$ cat src/rtl/rr_credit_tagger_if.sv
// ----------------------------------------------------------------------------
// rr_credit_tagger_if
// Beat-level stream bundle used on both sides of the round-robin credit
// tagger.
//
// Parameters
//   DATA_WIDTH  width of a data beat
//   KEEP_WIDTH  width of the keep mask
//
// Signals
//   data   beat payload                        (source -> sink)
//   keep   byte keep mask                      (source -> sink)
//   last   final beat of a packet              (source -> sink)
//   valid  beat present                        (source -> sink)
//   ready  sink can take the beat this cycle   (sink -> source)
//
// Modports
//   master  the side that produces beats
//   slave   the side that consumes beats
// ----------------------------------------------------------------------------
interface rr_credit_tagger_if #(
    parameter int DATA_WIDTH = 64,
    parameter int KEEP_WIDTH = 8
) ();
    logic [DATA_WIDTH-1:0] data;
    logic [KEEP_WIDTH-1:0] keep;
    logic                  last;
    logic                  valid;
    logic                  ready;

    modport master (
        output data,
        output keep,
        output last,
        output valid,
        input  ready
    );

    modport slave (
        input  data,
        input  keep,
        input  last,
        input  valid,
        output ready
    );
endinterface

$ cat src/rtl/rr_credit_tagger.sv
// ----------------------------------------------------------------------------
// rr_credit_tagger
// Upstream stage of the tagged crossbar. Takes one untagged packet stream and
// stamps every beat with a destination tag. A destination is chosen once per
// packet, round-robin over the destinations that still hold credits. Each
// destination owns a credit counter, so no crossbar output ever has more
// packets in flight than its consumer can absorb.
//
// Parameters
//   DATA_WIDTH        width of a data beat
//   KEEP_WIDTH        width of the keep mask
//   NUM_DESTS         number of destinations (>= 2)
//   TAG_WIDTH         width of out_tag, $clog2(NUM_DESTS)
//   CREDITS_PER_DEST  packets allowed in flight per destination (>= 1)
//
// Ports
//   clk            clock
//   rst            synchronous, active-high reset
//   in_bus         untagged input stream (slave side)
//   out_bus        registered output stream (master side)
//   out_tag        destination of the beat presented on out_bus
//   credit_return  one-cycle pulse per bit: destination d finished a packet
//   credit_err     sticky: a credit came back while its counter was full
//   stat_pkts      (RR_TAGGER_STATS_EN only) packets started, wrapping
//   stat_stalls    (RR_TAGGER_STATS_EN only) idle cycles blocked on credits,
//                  saturating
//
// Optional feature
//   Define RR_TAGGER_STATS_EN to add the stat_pkts / stat_stalls counters.
//   Without it the ports and counters do not exist; core behaviour is the
//   same either way.
// ----------------------------------------------------------------------------
module rr_credit_tagger #(
    parameter int DATA_WIDTH       = 64,
    parameter int KEEP_WIDTH       = 8,
    parameter int NUM_DESTS        = 4,
    parameter int TAG_WIDTH        = $clog2(NUM_DESTS),
    parameter int CREDITS_PER_DEST = 2
) (
    input  logic                  clk,
    input  logic                  rst,
    rr_credit_tagger_if.slave     in_bus,
    rr_credit_tagger_if.master    out_bus,
    output logic [TAG_WIDTH-1:0]  out_tag,
    input  logic [NUM_DESTS-1:0]  credit_return,
    output logic                  credit_err
`ifdef RR_TAGGER_STATS_EN
    ,
    output logic [31:0]           stat_pkts,
    output logic [31:0]           stat_stalls
`endif
);

    localparam int                  CW         = $clog2(CREDITS_PER_DEST + 1);
    localparam logic [CW-1:0]       CREDIT_MAX = CW'(CREDITS_PER_DEST);
    localparam logic [TAG_WIDTH-1:0] LAST_DEST = TAG_WIDTH'(NUM_DESTS - 1);

    typedef enum logic [0:0] {
        IDLE = 1'b0,
        BUSY = 1'b1
    } state_t;

    state_t state_q, state_d;

    logic [NUM_DESTS-1:0][CW-1:0] credit_q;
    logic [TAG_WIDTH-1:0]         rr_ptr_q;
    logic [TAG_WIDTH-1:0]         tag_q;

    logic [TAG_WIDTH:0]           cand_sum;
    logic [TAG_WIDTH-1:0]         cand_idx;
    logic [TAG_WIDTH-1:0]         pick_idx;
    logic                         pick_found;

    logic                         in_ready;
    logic                         accept;
    logic                         pkt_start;
    logic                         load_en;
    logic [TAG_WIDTH-1:0]         beat_tag;
    logic [NUM_DESTS-1:0]         consume;

    logic [DATA_WIDTH-1:0]        data_q;
    logic [KEEP_WIDTH-1:0]        keep_q;
    logic                         last_q;
    logic                         valid_q;
    logic [TAG_WIDTH-1:0]         out_tag_q;

    // Round-robin search starting at rr_ptr over the registered credits.
    // The candidate index is formed one bit wider so the wrap back to zero
    // is a single subtract, which also works when NUM_DESTS is not a power
    // of two.
    always_comb begin
        pick_found = 1'b0;
        pick_idx   = '0;
        cand_sum   = '0;
        cand_idx   = '0;
        for (int i = 0; i < NUM_DESTS; i++) begin
            cand_sum = {1'b0, rr_ptr_q} + (TAG_WIDTH + 1)'(i);
            if (cand_sum >= (TAG_WIDTH + 1)'(NUM_DESTS)) begin
                cand_sum = cand_sum - (TAG_WIDTH + 1)'(NUM_DESTS);
            end
            cand_idx = cand_sum[TAG_WIDTH-1:0];
            if (!pick_found && (credit_q[cand_idx] != '0)) begin
                pick_found = 1'b1;
                pick_idx   = cand_idx;
            end
        end
    end

    // Handshake and packet FSM. Credits only gate the first beat of a
    // packet; once a packet is in BUSY it runs to its last beat on tag_q.
    always_comb begin
        state_d   = state_q;
        load_en   = !valid_q || out_bus.ready;
        in_ready  = load_en && ((state_q == BUSY) || pick_found);
        accept    = in_bus.valid && in_ready;
        pkt_start = accept && (state_q == IDLE);
        beat_tag  = (state_q == IDLE) ? pick_idx : tag_q;
        case (state_q)
            IDLE: begin
                if (accept && !in_bus.last) begin
                    state_d = BUSY;
                end
            end
            BUSY: begin
                if (accept && in_bus.last) begin
                    state_d = IDLE;
                end
            end
            default: begin
                state_d = IDLE;
            end
        endcase
    end

    always_ff @(posedge clk) begin
        if (rst) begin
            state_q <= IDLE;
        end else begin
            state_q <= state_d;
        end
    end

    // Packet tag and round-robin pointer advance only at packet start.
    always_ff @(posedge clk) begin
        if (rst) begin
            tag_q    <= '0;
            rr_ptr_q <= '0;
        end else if (pkt_start) begin
            tag_q    <= pick_idx;
            rr_ptr_q <= (pick_idx == LAST_DEST) ? '0 : pick_idx + TAG_WIDTH'(1);
        end
    end

    // Single output register. When it cannot load (full and stalled) every
    // out_* field holds; when it loads without a new beat it just empties.
    always_ff @(posedge clk) begin
        if (rst) begin
            valid_q   <= 1'b0;
            data_q    <= '0;
            keep_q    <= '0;
            last_q    <= 1'b0;
            out_tag_q <= '0;
        end else if (load_en) begin
            valid_q <= accept;
            if (accept) begin
                data_q    <= in_bus.data;
                keep_q    <= in_bus.keep;
                last_q    <= in_bus.last;
                out_tag_q <= beat_tag;
            end
        end
    end

    always_comb begin
        consume = '0;
        for (int d = 0; d < NUM_DESTS; d++) begin
            consume[d] = pkt_start && (pick_idx == TAG_WIDTH'(d));
        end
    end

    // Per-destination credit counters. A return and a consume in the same
    // cycle cancel. A return into a full counter is a protocol error from
    // downstream: the count saturates and the sticky error flag is raised.
    always_ff @(posedge clk) begin
        if (rst) begin
            credit_q   <= {NUM_DESTS{CREDIT_MAX}};
            credit_err <= 1'b0;
        end else begin
            for (int d = 0; d < NUM_DESTS; d++) begin
                case ({credit_return[d], consume[d]})
                    2'b10: begin
                        if (credit_q[d] == CREDIT_MAX) begin
                            credit_err <= 1'b1;
                        end else begin
                            credit_q[d] <= credit_q[d] + CW'(1);
                        end
                    end
                    2'b01: begin
                        credit_q[d] <= credit_q[d] - CW'(1);
                    end
                    default: begin
                    end
                endcase
            end
        end
    end

    // The arbiter only ever picks a destination with a non-zero count, so a
    // consume from an empty counter would mean the arbiter is broken.
    for (genvar g = 0; g < NUM_DESTS; g++) begin : g_underflow_chk
        a_no_underflow : assert property (
            @(posedge clk) disable iff (rst) consume[g] |-> (credit_q[g] != '0)
        );
    end

    assign in_bus.ready  = in_ready;
    assign out_bus.data  = data_q;
    assign out_bus.keep  = keep_q;
    assign out_bus.last  = last_q;
    assign out_bus.valid = valid_q;
    assign out_tag       = out_tag_q;

`ifdef RR_TAGGER_STATS_EN
    // Packet counter wraps naturally; stall counter sticks at all-ones.
    always_ff @(posedge clk) begin
        if (rst) begin
            stat_pkts   <= '0;
            stat_stalls <= '0;
        end else begin
            if (pkt_start) begin
                stat_pkts <= stat_pkts + 32'd1;
            end
            if (in_bus.valid && (state_q == IDLE) && !pick_found &&
                (stat_stalls != 32'hFFFF_FFFF)) begin
                stat_stalls <= stat_stalls + 32'd1;
            end
        end
    end
`endif

endmodule

$ cat src/flat_wrapper.sv
// flat-port wrapper written by rule: the top's interface ports become plain ports
module rr_credit_tagger_flat 
#(
    parameter int DATA_WIDTH       = 64,
    parameter int KEEP_WIDTH       = 8,
    parameter int NUM_DESTS        = 4,
    parameter int TAG_WIDTH        = $clog2(NUM_DESTS),
    parameter int CREDITS_PER_DEST = 2
)
  (clk, rst, out_tag, credit_return, credit_err, in_bus_data, in_bus_keep, in_bus_last, in_bus_valid, in_bus_ready, out_bus_data, out_bus_keep, out_bus_last, out_bus_valid, out_bus_ready);
  rr_credit_tagger_if #(.DATA_WIDTH(DATA_WIDTH), .KEEP_WIDTH(KEEP_WIDTH)) in_bus_i ();
  rr_credit_tagger_if #(.DATA_WIDTH(DATA_WIDTH), .KEEP_WIDTH(KEEP_WIDTH)) out_bus_i ();
  input  logic clk;
  input  logic rst;
  output logic [TAG_WIDTH-1:0] out_tag;
  input  logic [NUM_DESTS-1:0] credit_return;
  output logic credit_err;
  input wire logic [$bits(in_bus_i.data)-1:0] in_bus_data;
  input wire logic [$bits(in_bus_i.keep)-1:0] in_bus_keep;
  input wire logic [$bits(in_bus_i.last)-1:0] in_bus_last;
  input wire logic [$bits(in_bus_i.valid)-1:0] in_bus_valid;
  output wire logic [$bits(in_bus_i.ready)-1:0] in_bus_ready;
  output wire logic [$bits(out_bus_i.data)-1:0] out_bus_data;
  output wire logic [$bits(out_bus_i.keep)-1:0] out_bus_keep;
  output wire logic [$bits(out_bus_i.last)-1:0] out_bus_last;
  output wire logic [$bits(out_bus_i.valid)-1:0] out_bus_valid;
  input wire logic [$bits(out_bus_i.ready)-1:0] out_bus_ready;
  assign in_bus_i.data = in_bus_data;
  assign in_bus_i.keep = in_bus_keep;
  assign in_bus_i.last = in_bus_last;
  assign in_bus_i.valid = in_bus_valid;
  assign in_bus_ready = in_bus_i.ready;
  assign out_bus_data = out_bus_i.data;
  assign out_bus_keep = out_bus_i.keep;
  assign out_bus_last = out_bus_i.last;
  assign out_bus_valid = out_bus_i.valid;
  assign out_bus_i.ready = out_bus_ready;
  rr_credit_tagger #(.DATA_WIDTH(DATA_WIDTH), .KEEP_WIDTH(KEEP_WIDTH), .NUM_DESTS(NUM_DESTS), .TAG_WIDTH(TAG_WIDTH), .CREDITS_PER_DEST(CREDITS_PER_DEST)) u_core (.clk(clk), .rst(rst), .in_bus(in_bus_i), .out_bus(out_bus_i), .out_tag(out_tag), .credit_return(credit_return), .credit_err(credit_err));
endmodule
$ cat config.mk
export PLATFORM = asap7
export DESIGN_NAME = rr_credit_tagger_flat
export DESIGN_NICKNAME = d
export VERILOG_FILES = /design/src/rtl/rr_credit_tagger_if.sv /design/src/rtl/rr_credit_tagger.sv /design/src/flat_wrapper.sv
export SDC_FILE = /design/constraint.sdc
export NUM_CORES = 1
export LEC_CHECK = 0
export ABC_AREA = 1
export BUFFER_PORTS_ARGS = -buffer_cell BUFx2_ASAP7_75t_R
export CAP_MARGIN = 20
export CORE_MARGIN = 1
export CORE_UTILIZATION = 35
export CORNER = TC
export CTS_CLUSTER_SIZE = 25
export DETAILED_ROUTE_END_ITERATION = 10
export PLACE_DENSITY = 0.6
export SYNTH_ARGS = -nofsm -noshare
export SYNTH_HDL_FRONTEND = slang
export SYNTH_SLANG_ARGS = --single-unit
$ cat constraint.sdc
# times in ps, capacitances in fF
create_clock -name clk -period 630 [get_ports clk]
set_clock_uncertainty 15 [all_clocks]
set_input_delay 126 -clock clk [delete_from_list [all_inputs] [get_ports clk]]
set_output_delay 126 -clock clk [all_outputs]
set_load 1 [all_outputs]
=== Yosys cells after proc, flatten, opt, wreduce, memory -nomap -nowiden ===
Index checks and enable logic that the tools add are counted.

* Register bits after elaboration: 90
* Bits in latches: 0
* Memory bits (writable): 0
* Bits in read-only memories: 0
* Output and inout bits: 78
* Word-level logic and storage cells: 131
* Memories kept: 0

* Add/sub/neg operators: 16
* Multipliers: 0
* Divide/modulo/power cells: 0
* $lt $le $gt $ge: 8
* Equality and inequality tests: 19
* Shift-type cells: 0
* Mux-type cells: 41
* Bitwise gates (word level): 1
* Reductions and logical operators: 33

{| class="wikitable"
|+ Operator list
! cell !! number
|-
| $mux 2 || 18
|-
| $eq 2x2->1 const B || 10
|-
| $bmux 2 s2 || 4
|-
| $pmux 2 s2 || 4
|-
| $reduce_bool 2->1 || 8
|-
| $sub 2x1->2 const B || 8
|-
| $mux 1 || 14
|-
| $logic_and 1x1->1 || 12
|-
| $lt 2x3->1 const B || 4
|-
| $add 2x1->2 const B || 5
|-
| $eq 2x1->1 const B || 5
|-
| $reduce_and 2->1 || 5
|-
| $ge 3x3->1 const B || 3
|-
| $ne 2x2->1 const B || 4
|-
| $add 2x2->3 const B || 2
|-
| $logic_not 1->1 || 5
|-
| $add 2x1->3 const B || 1
|-
| $ge 2x3->1 const B || 1
|-
| $logic_not 2->1 || 1
|-
| $logic_or 1x1->1 || 2
|-
| $pmux 1 s2 || 1
|-
| $not 1->1 || 1
|}

=== Depth between registers and ports, before layout ===
Gate-level depths: netlist (run 1).

* Word-level depth: 28
* Mapped depth: 15
* Mapped depth without buffers: 13

=== Least setup slack after synthesis (run 1) ===
No wires, ideal clock.

* Kind: reg-to-reg
* Start point: register u_core.rr_ptr_q[0]
* End point: register u_core.credit_q[0] (netlist name)
* Data arrival time: 346.1 ps
* Required time: 594.6 ps
* Setup slack: 248.5 ps
* Stages on the path, launching flop included: 15
* Path buffers: 2
* Clock period less this slack: 381.5 ps
* Cells stage by stage: DFFHQNx1 BUFx6f BUFx12f AOI21x1 INVx2 AOI21x1 NOR2x2 NOR2x1 NOR2x1 AOI21x1 NOR2x2 NAND3x1 OAI21x1 AND2x4 NOR2x2

* Word-level cells in the longest chain between the ends: 23

{| class="wikitable"
|+ RTL lines
! what !! line !! source
|-
| start, declared || rr_credit_tagger.sv:66 || <nowiki>logic [TAG_WIDTH-1:0] rr_ptr_q;</nowiki>
|-
| start signal, assigned || rr_credit_tagger.sv:150 || <nowiki>rr_ptr_q <= (pick_idx == LAST_DEST) ? '0 : pick_idx + TAG_WIDTH'(1);</nowiki>
|-
| branches (longest 19 deep; another with $add 2x1->3) || n/a ||
|-
| $logic_and 1x1->1 (*) || rr_credit_tagger.sv:177 || <nowiki>consume[d] = pkt_start && (pick_idx == TAG_WIDTH'(d));</nowiki>
|-
| $eq 2x2->1 / $eq 2x1->1 (equally long branches) || rr_credit_tagger.sv:190 || <nowiki>case ({credit_return[d], consume[d]})</nowiki>
|-
| $ne 2x2->1 (no line) / $reduce_bool 2->1 (equally long branches) || n/a ||
|-
| $reduce_and 2->1 (no line) || n/a ||
|-
| end signal, assigned || rr_credit_tagger.sv:186 || <nowiki>credit_q <= {NUM_DESTS{CREDIT_MAX}};</nowiki>
|-
| end signal, assigned by index || rr_credit_tagger.sv:195 || <nowiki>credit_q[d] <= credit_q[d] + CW'(1);</nowiki>
|-
| end signal, assigned by index || rr_credit_tagger.sv:199 || <nowiki>credit_q[d] <= credit_q[d] - CW'(1);</nowiki>
|-
| end, declared || rr_credit_tagger.sv:65 || <nowiki>logic [NUM_DESTS-1:0][CW-1:0] credit_q;</nowiki>
|}

Mark *: on every way between the ends. The select of a mux whose other input is x is not followed.
A chain may end at the register's enable or synchronous reset.

=== Final worst setup path (run 1) ===
* Start point: register u_core.rr_ptr_q[0]
* End point: output port in_bus_ready

* Word-level cells in the longest chain between the ends: 17

{| class="wikitable"
|+ RTL lines
! what !! line !! source
|-
| branches (longest 14 deep; another with $add 2x1->3) || n/a ||
|-
| $mux 1 (*) || rr_credit_tagger.sv:102 || <nowiki>if (!pick_found && (credit_q[cand_idx] != '0)) begin</nowiki>
|-
| $logic_or 1x1->1 (*) || rr_credit_tagger.sv:114 || <nowiki>in_ready = load_en && ((state_q == BUSY) || pick_found);</nowiki>
|-
| $logic_and 1x1->1 (*) || rr_credit_tagger.sv:114 ||
|-
| end, declared || flat_wrapper.sv:22 || <nowiki>output wire logic [$bits(in_bus_i.ready)-1:0] in_bus_ready;</nowiki>
|}

Marked as above.

==> metrics.yaml, run 1 <==
fp.dieH_um: 15.8
drc: 0
m3WireLength_um: 624
status: "finished clean"
finalCriticalPeriod_ps: 539
setup_violations: 0
dieArea_sq_um: 249
postSynthCellCount: 530
cp_max_fo: 13
slew-limit-headroom: 0.416
rsz0062_at_grt: "false"
rr_startpoint: "u_core.rr_ptr_q[0]"
peakVddDrop_mv: 1.55
p_leak_nw: 67.4
cts_setup_buffers: 0
tightest_slew_ps: 187
clk_path_buf_depth: 2
syn_nets: 611
crit_path_start_kind: "register"
totalNegativeSetupSlack_ps: 0
wl_m4_um: 144
crit_top_cell: "AOI21x1"
cp_slowest_cell: "DFFHQNx1"
drive_gt1_frac: 0.522
clk_pin_slew_ps: 30
ant_nets: 0
hold_viol: 0
max_freq_mhz: 1850
drt_wl_total_mm: 1.51
critPathMaxStageDelay_ps: 121
cts_resized: 0
cts-root-buf: "BUFx4"
hpwl_mm: 1.13
crit_arrival_ps: 398
worst-setup-path-type: "register to primary output"
fin_nets: 754
utilization: 0.436
grt_max_degree: 77
htree_levels: 3
fp-row-count: 50
overflow: 0
crit_buf_inv: 2
cts_tree: "built"
grt_pass1_wl_mm: 2.39
slew_viol_final: 0
first_pass_iters: 3
path_delay_family: "flip-flops"
m2_length_um: 637
yosys_warnings: 1
rrSetupSlack_ps: 130
area_growth_pct: 21.9
io_buffers: 158
drtIter0Drc: 34
ys_seq_area_frac: 0.396
synth.avg_cell_area_sq_um: 0.125
gp_congestion: 0.574
period_share: 0.856
syn_area_sq_um: 66.3
cts_sinks: 90
vias_per_cell: 6.33
grt_pass1_vias: 4812
min_path_type: "register to register"
start_util: 0.358
drv_cap: 0
hold_end: "u_core.out_bus.data[42]"
cp_cell_sequence: "INVx2, AOI21x1, OAI21x1, NAND2x2, NOR3x1, AOI21x1, BUFx2"
post_drt_wl_per_cell_um: 1.94
grt_use_total: 0.0752
r2r_cells: 10
powerDensity_nw_per_um2: 6890
hold_path_depth: 2
crit_start: "u_core.rr_ptr_q[0]"
required_ps: 489
ios: 159
r2r_end: "u_core.out_bus.data[19]"
chipWidth_um: 15.8
core_area_sq_um: 185
ys_ff_latch: 90
cts_buffers: 9
vias: 4924
diodes: 0
clk_latency_ps: 66
synth_cell_types: 23
critPathCaptureType: "primary output"
min_from: "u_core.out_bus.data[42]"
cts_hold_buf: 0
-- layer usage --
metal	up-vias	global-route usage	share of wire
M1	1981	-	-
M2	2546	0.184	0.42
M3	301	0.129	0.41
M4	96	0.0200	0.095
M5	0	0.0382	0.067
M6	0	0	0
M7	-	0	0
-- state kept, by name, indices dropped and copies added (netlist names) --
register              flops
u_core.credit_q           8
u_core.out_bus.valid      1
u_core.rr_ptr_q           2
u_core.state_q            1
u_core.out_bus.data      64
u_core.out_bus.last       1
u_core.out_bus.keep       8
u_core.out_tag            2
u_core.tag_q              2
u_core.credit_err         1
-- cell type report --
type / count / area, sq um
Timing Repair Buffer: 162 / 11.9
Multi-Input combinational cell: 303 / 32.6
Inverter: 107 / 4.75
Fill cell: 955 / 104
Sequential cell: 90 / 26.2
Tap cell: 100 / 2.92
Clock inverter: 4 / 0.875
Clock buffer: 12 / 1.44
-- cells in the final DEF (no fill, tap or decap), drive strengths merged --
cell     instances
NAND3           14
INV            109
XOR2             1
NOR2            39
DFFHQN          90
BUF            174
AOI21           28
AND2             4
OAI21           32
OA211            3
OR2              2
XNOR2            1
NAND2           20
AO21             8
NOR3             3
OA21           148
CKINVDC          2
-- synth_stat cells, drive strengths merged --
master | n | area share
AND2 | 4 | 0.0062
AO21 | 8 | 0.011
AOI21 | 28 | 0.049
BUF | 30 | 0.040
DFFHQN | 90 | 0.40
INV | 107 | 0.071
NAND2 | 20 | 0.030
NAND3 | 14 | 0.034
NOR2 | 39 | 0.058
NOR3 | 3 | 0.0073
OA21 | 148 | 0.23
OA211 | 3 | 0.0053
OAI21 | 32 | 0.056
OR2 | 2 | 0.0026
XNOR2 | 1 | 0.0024
XOR2 | 1 | 0.0024
-- metrics by stage --
stage | area, sq um | total power, mW | setup slack, ps | hold slack [ps] | std cells
2_1_floorplan | 66.3 | 0.414 | 249 | 50.3 | 530
6_report | 80.8 | 0.557 | 90.6 | 51.3 | 778
3_3_place_gp | 78.5 | 0.451 | 138 | 51.9 | 762
4_1_cts | 80.8 | 0.561 | 83.8 | 51.5 | 778
5_1_grt | 80.8 | 0.579 | 63.9 | 53.3 | 778
3_5_place_dp | 78.5 | 0.453 | 130 | 52.0 | 762
-- worst min-delay path: stages, from the launching register on --
cell and delay (ps):
DFFHQNx1 52, INVx1 10, OA21x2 23
-- worst max path at each step --
stage / to / slack [ps] / cells past startpoint
3_3_place_gp: u_core.out_bus.data[45] / 138 / 10
3_5_place_dp: u_core.out_bus.data[35] / 130 / 10
2_1_floorplan: u_core.credit_q[0] / 249 / 14
4_1_cts: in_bus_ready / 84 / 7
6_report: in_bus_ready / 91 / 7
5_1_grt: in_bus_ready / 64 / 7
-- kinds of logic after synthesis --
| logic type | after synthesis | share of synthesized area |
|---|---|---|
| DFF | 90 | 0.396 |
| buffers and inverters | 137 | 0.112 |
| and+or+nand+nor | 82 | 0.138 |
| xor gates and xnor gates | 2 | 0.00484 |
| AOI/OAI and AO/OA | 219 | 0.349 |
-- power by group --
part	switching [mW]	total, mW	internal, mW
Clock	0.0648	0.111	0.0467
Combinational	0.139	0.231	0.0913
Sequential	0.0167	0.215	0.198
(Power assumes the default switching activity.)
==> inputs of run 2 (changes only) <==
--- a/config.mk
+++ b/config.mk
@@ -16,2 +16,3 @@
 export PLACE_DENSITY = 0.6
+export SKIP_CTS_REPAIR_TIMING = 1
 export SYNTH_ARGS = -nofsm -noshare
==> constraint.sdc (replaced) <==
# times in ps, capacitances in fF
create_clock -name clk -period 630 [get_ports clk]
set_clock_uncertainty 15 [all_clocks]
set_input_delay 94.5 -clock clk [delete_from_list [all_inputs] [get_ports clk]]
set_output_delay 94.5 -clock clk [all_outputs]
set_load 1 [all_outputs]
==> metrics.yaml, run 2 (same netlist as run 1, synthesis figures left out) <==
core_area_sq_um: 185
cp_cell_sequence: "INVx2, AOI21x1, OAI21x1, NAND2x2, NOR3x1, AOI21x1, BUFx2"
gp_congestion: 0.561
ant_nets: 0
cts-root-buf: "BUFx4"
dp_cells: 762
cts_sinks: 90
max_freq_mhz: 1950
rr_startpoint: "u_core.rr_ptr_q[0]"
slew-limit-headroom: 0.376
powerDensity_nw_per_um2: 6840
drt_wl_total_mm: 1.48
critPathMaxStageDelay_ps: 123
vias_per_cell: 6.34
io_buffers: 158
cts_buffers: 9
hpwl_mm: 1.13
diodes: 0
hold_viol: 0
fp.dieH_um: 15.8
grt_use_total: 0.0739
clk_path_buf_depth: 2
fp-row-count: 50
ios: 159
worst_slack_ps: 117
clk_pin_slew_ps: 30
final_cell_mix: "BUFx2 (159), OA21x2 (148), INVx1 (102)"
crit_path_start_kind: "register"
layout.area.seq_sq_um: 26.2
worst-setup-path-type: "register to primary output"
vias: 4930
period_share: 0.815
multi_input_area_sq_um: 32.6
clk_latency_ps: 66
cts_tree: "built"
grt_pass1_wl_mm: 2.35
fillCellCount: 955
total_power_mw: 0.549
fin_nets: 754
cp_slowest_cell: "DFFHQNx1"
peakVddDrop_mv: 1.49
grt_max_degree: 77
post_drt_wl_per_cell_um: 1.91
dpl_worst_slack_ps: 130
largest_register_ffs: 64
crit_start: "u_core.rr_ptr_q[0]"
area_growth_pct: 21.0
crit_buf_inv: 2
overflow: 0
tightest_slew_ps: 200
finalCriticalPeriod_ps: 513
drc: 0
setup_violations: 0
crit_top_cell: "AOI21x1"
dieArea_sq_um: 249
drive_gt1_frac: 0.522
fin_cells: 778
rsz0062_at_grt: "false"
first_pass_iters: 2
chipWidth_um: 15.8
totalNegativeSetupSlack_ps: 0
min_path_type: "input pin to register"
critPathCaptureType: "primary output"
drv_cap: 0
crit_arrival_ps: 404
slew_viol_final: 0
required_ps: 521
start_util: 0.358
min_from: "rst"
grt_pass1_vias: 4714
cp_max_fo: 13
status: "finished clean"
utilization: 0.433
final_common_cell: "BUFx2"
p_leak_nw: 67.2
path_delay_family: "flip-flops"
drtIter0Drc: 82
htree_levels: 3
==> run 2: changes by cell type in the layout (fill, tap and decap cells not counted), sizes merged <==
cell,delta
BUF,-1
INV,+3
CKINVDC,-2
==> run 2: layout make-up <==
| type | count | share of cell area |
|---|---|---|
| inverters | 107 | 0.0592 |
| multi-input cells | 303 | 0.407 |
| repair buffers | 162 | 0.149 |
| flip-flops and latches | 90 | 0.327 |
| clock buffers | 11 | 0.0149 |
| clock inverters | 5 | 0.00691 |
| well taps | 100 | 0.0363 |
==> run 2: layer usage <==
metal | routed length [um] | global-route usage | share of wire
M7 | 0 | 0 | 0
M6 | 0 | 0 | 0
M5 | 90 | 0.0305 | 0.061
M4 | 154 | 0.0247 | 0.10
M3 | 636 | 0.132 | 0.43
M2 | 602 | 0.176 | 0.41
==> run 2: path summary, 6_finish.rpt <==
| check | end | slack (ps) | depth (start not counted) |
|---|---|---|---|
| worst max-delay path | in_bus_ready | 117 | 7 |
| worst min-delay path | u_core.out_tag[0] | 35 | 2 |
| worst max register to register | u_core.credit_q[0] | 125 | 12 |
| worst min register to register | u_core.out_bus.data[32] | 51 | 2 |
==> run 2: worst reg2reg max path: stages (launching register included) <==
cell	delay, ps
DFFHQNx1	116
INVx2	56
AOI21x1	26
OAI21x1	27
NAND2x1	22
NOR2x1	19
INVx1	13
OAI21x1	16
NOR3x1	58
NAND3x1	63
OAI21x1	26
AND2x4	26
NOR2x2	9
==> run 2: through the flow <==
step,hold slack [ps],area (sq um)
CTS,32.2,80.2
floorplan,50.3,66.3
global placement,51.8,78.5
detailed placement,52.0,78.5
global route,29.9,80.2
finish,34.9,80.2
==> run 2: power by group <==
part	internal [mW]	switching [mW]
Clock	0.0395	0.0642
Sequential	0.198	0.0168
Combinational	0.0914	0.139
==> inputs of run 3 (changes only) <==
Settings changed: ABC_AREA 1 to 0, PLACE_DENSITY 0.6 to 0.61.
Clock period 630 ps to 496 ps, I/O delays scaled along.
==> metrics.yaml, run 3 <==
synthTopCellsByCount: "DFFHQNx1 (90), INVx1 (90), OA211x2 (78)"
dieArea_sq_um: 229
fp.dieH_um: 15.1
wl_m4_um: 140
clk_path_buf_depth: 2
fin_nets: 692
syn_area_sq_um: 60.5
synth_cell_types: 31
worst-setup-path-type: "register to primary output"
clk_pin_slew_ps: 27
gp_congestion: 0.540
seqPwrFrac: 0.458
m2_length_um: 520
yosys.area.top_type: "DFFHQNx1"
grt_use_total: 0.0703
slew_viol_final: 0
clockPowerShare: 0.337
ant_nets: 0
first_pass_iters: 3
io_buffers: 158
totalNegativeSetupSlack_ps: 0
yosys_warnings: 1
vias: 4526
grt_pass1_vias: 4279
p_sw_mw: 0.135
grt_max_degree: 63
cts_buffers: 9
tightest_slew_ps: 198
drive_gt1_frac: 0.588
hold_viol: 0
required_ps: 407
diodes: 0
slew-limit-headroom: 0.382
crit_path_start_kind: "register"
overflow: 0
start_util: 0.357
p_int_mw: 0.394
vias_per_cell: 6.36
post_drt_wl_per_cell_um: 1.86
synth_top_area_frac: 0.434
hpwl_um: 992
max_freq_mhz: 2240
finalCriticalPeriod_ps: 446
grt_pass1_wl_mm: 2.08
holdWs_ps: 21.5
chipWidth_um: 15.1
p_leak_nw: 66.2
drtIter0Drc: 124
ys_seq_area_frac: 0.434
critPathCaptureType: "primary output"
period_share: 0.900
final_cell_mix: "BUFx2 (159), DFFHQNx1 (90), INVx1 (89)"
cts-root-buf: "BUFx4"
largest_register_ffs: 64
status: "finished clean"
switching_share: 0.255
place_area_sq_um: 72.2
ys_async_sr_fraction: 0
cts_sinks: 90
crit_arrival_ps: 357
synthTopCellsByArea: "DFFHQNx1 (43%), OA211x2 (15%), OR2x2 (11%)"
fin_area_sq_um: 75.0
m3WireLength_um: 570
final_common_cell: "BUFx2"
setup_violations: 0
htree_levels: 3
pwr-share-comb: 0.205
syn_nets: 548
peakVddDrop_mv: 2.05
ys_ff_latch: 90
postSynthCellCount: 467
min_path_type: "input pin to register"
clk_latency_ps: 65
cp_max_fo: 8
ios: 159
drc: 0
synth.avg_cell_area_sq_um: 0.129
synth_top_flop_cell: "DFFHQNx1"
cts_tree: "built"
area_growth_pct: 24.0
powerDensity_nw_per_um2: 7040
drv_cap: 0
core_area_sq_um: 169
rsz0062_at_grt: "false"
fp-row-count: 48
drt_wl_total_mm: 1.32
-- run 3: changes by cell type after synthesis, moves of 11 or more --
| cell | change |
|---|---|
| NOR2x1 | -27 |
| OA21x2 | -143 |
| OR2x2 | +75 |
| OAI21x1 | -30 |
| INVx1 | -13 |
| AOI21x1 | -20 |
| NAND3x1 | -11 |
| OA211x2 | +75 |
-- run 3: metrics by stage --
step	total power, mW	instances	worst slack [ps]	util
after CTS	0.532	712	47.8	0.443
after floorplan	0.329	467	133	-
after global placement	0.359	696	97.7	0.426
final	0.528	712	49.5	0.443
after global routing	0.545	712	33.4	0.443
after detailed placement	0.360	696	94.5	0.426
-- run 3: metal layers --
| layer | global-route usage | part of all wire |
|---|---|---|
| M2 | 0.155 | 0.39 |
| M3 | 0.128 | 0.43 |
| M4 | 0.0303 | 0.11 |
| M5 | 0.0332 | 0.071 |
| M6 | 0 | 0 |
| M7 | 0 | 0 |
-- run 3: final timing paths --
kind              cells after the start                       to  slack (ps)          startpoint
hold reg to reg                       1        u_core.out_tag[0]          43   u_core.out_tag[0]
hold / removal                        3           u_core.state_q          22         in_bus_last
setup reg to reg                      9  u_core.out_bus.data[10]          77  u_core.credit_q[2]
setup / recovery                      7             in_bus_ready          50  u_core.credit_q[2]
-- run 3: cell type report --
class / count / area, sq um
flip-flops and latches: 90 / 26.2
repair buffers: 165 / 12.2
clock buffers: 14 / 2.42
multi-input cells: 255 / 26.9
inverters: 90 / 3.95
well taps: 96 / 2.80
fillers: 876 / 94.4
clock inverters: 2 / 0.394
-- run 3: cell families after synthesis --
kind of cell,count (synthesis),share of synthesized area
AO/OA/AOI/OAI,112,0.218
AND/OR/NAND/NOR,138,0.214
flip-flops,90,0.434
XOR/XNOR,5,0.0133
buffers and inverters,122,0.120
-- run 3: power groups by stage --
| stage | Combinational (mW) | Clock (mW) | Sequential [mW] |
|---|---|---|---|
| after floorplan | 0.0805 | 0 | 0.249 |
| after global placement | 0.108 | 0 | 0.251 |
| after detailed placement | 0.109 | 0 | 0.251 |
| after CTS | 0.109 | 0.181 | 0.242 |
| after global routing | 0.115 | 0.188 | 0.243 |
| final | 0.109 | 0.178 | 0.242 |
-- run 3: critical path, stage by stage (launching register included) --
cell and delay [ps]:
DFFHQNx1 83, NAND2x1 31, OR5x1 50, AND2x2 21, AO221x1 32, BUFx3 29
AND2x2 26, BUFx2 19
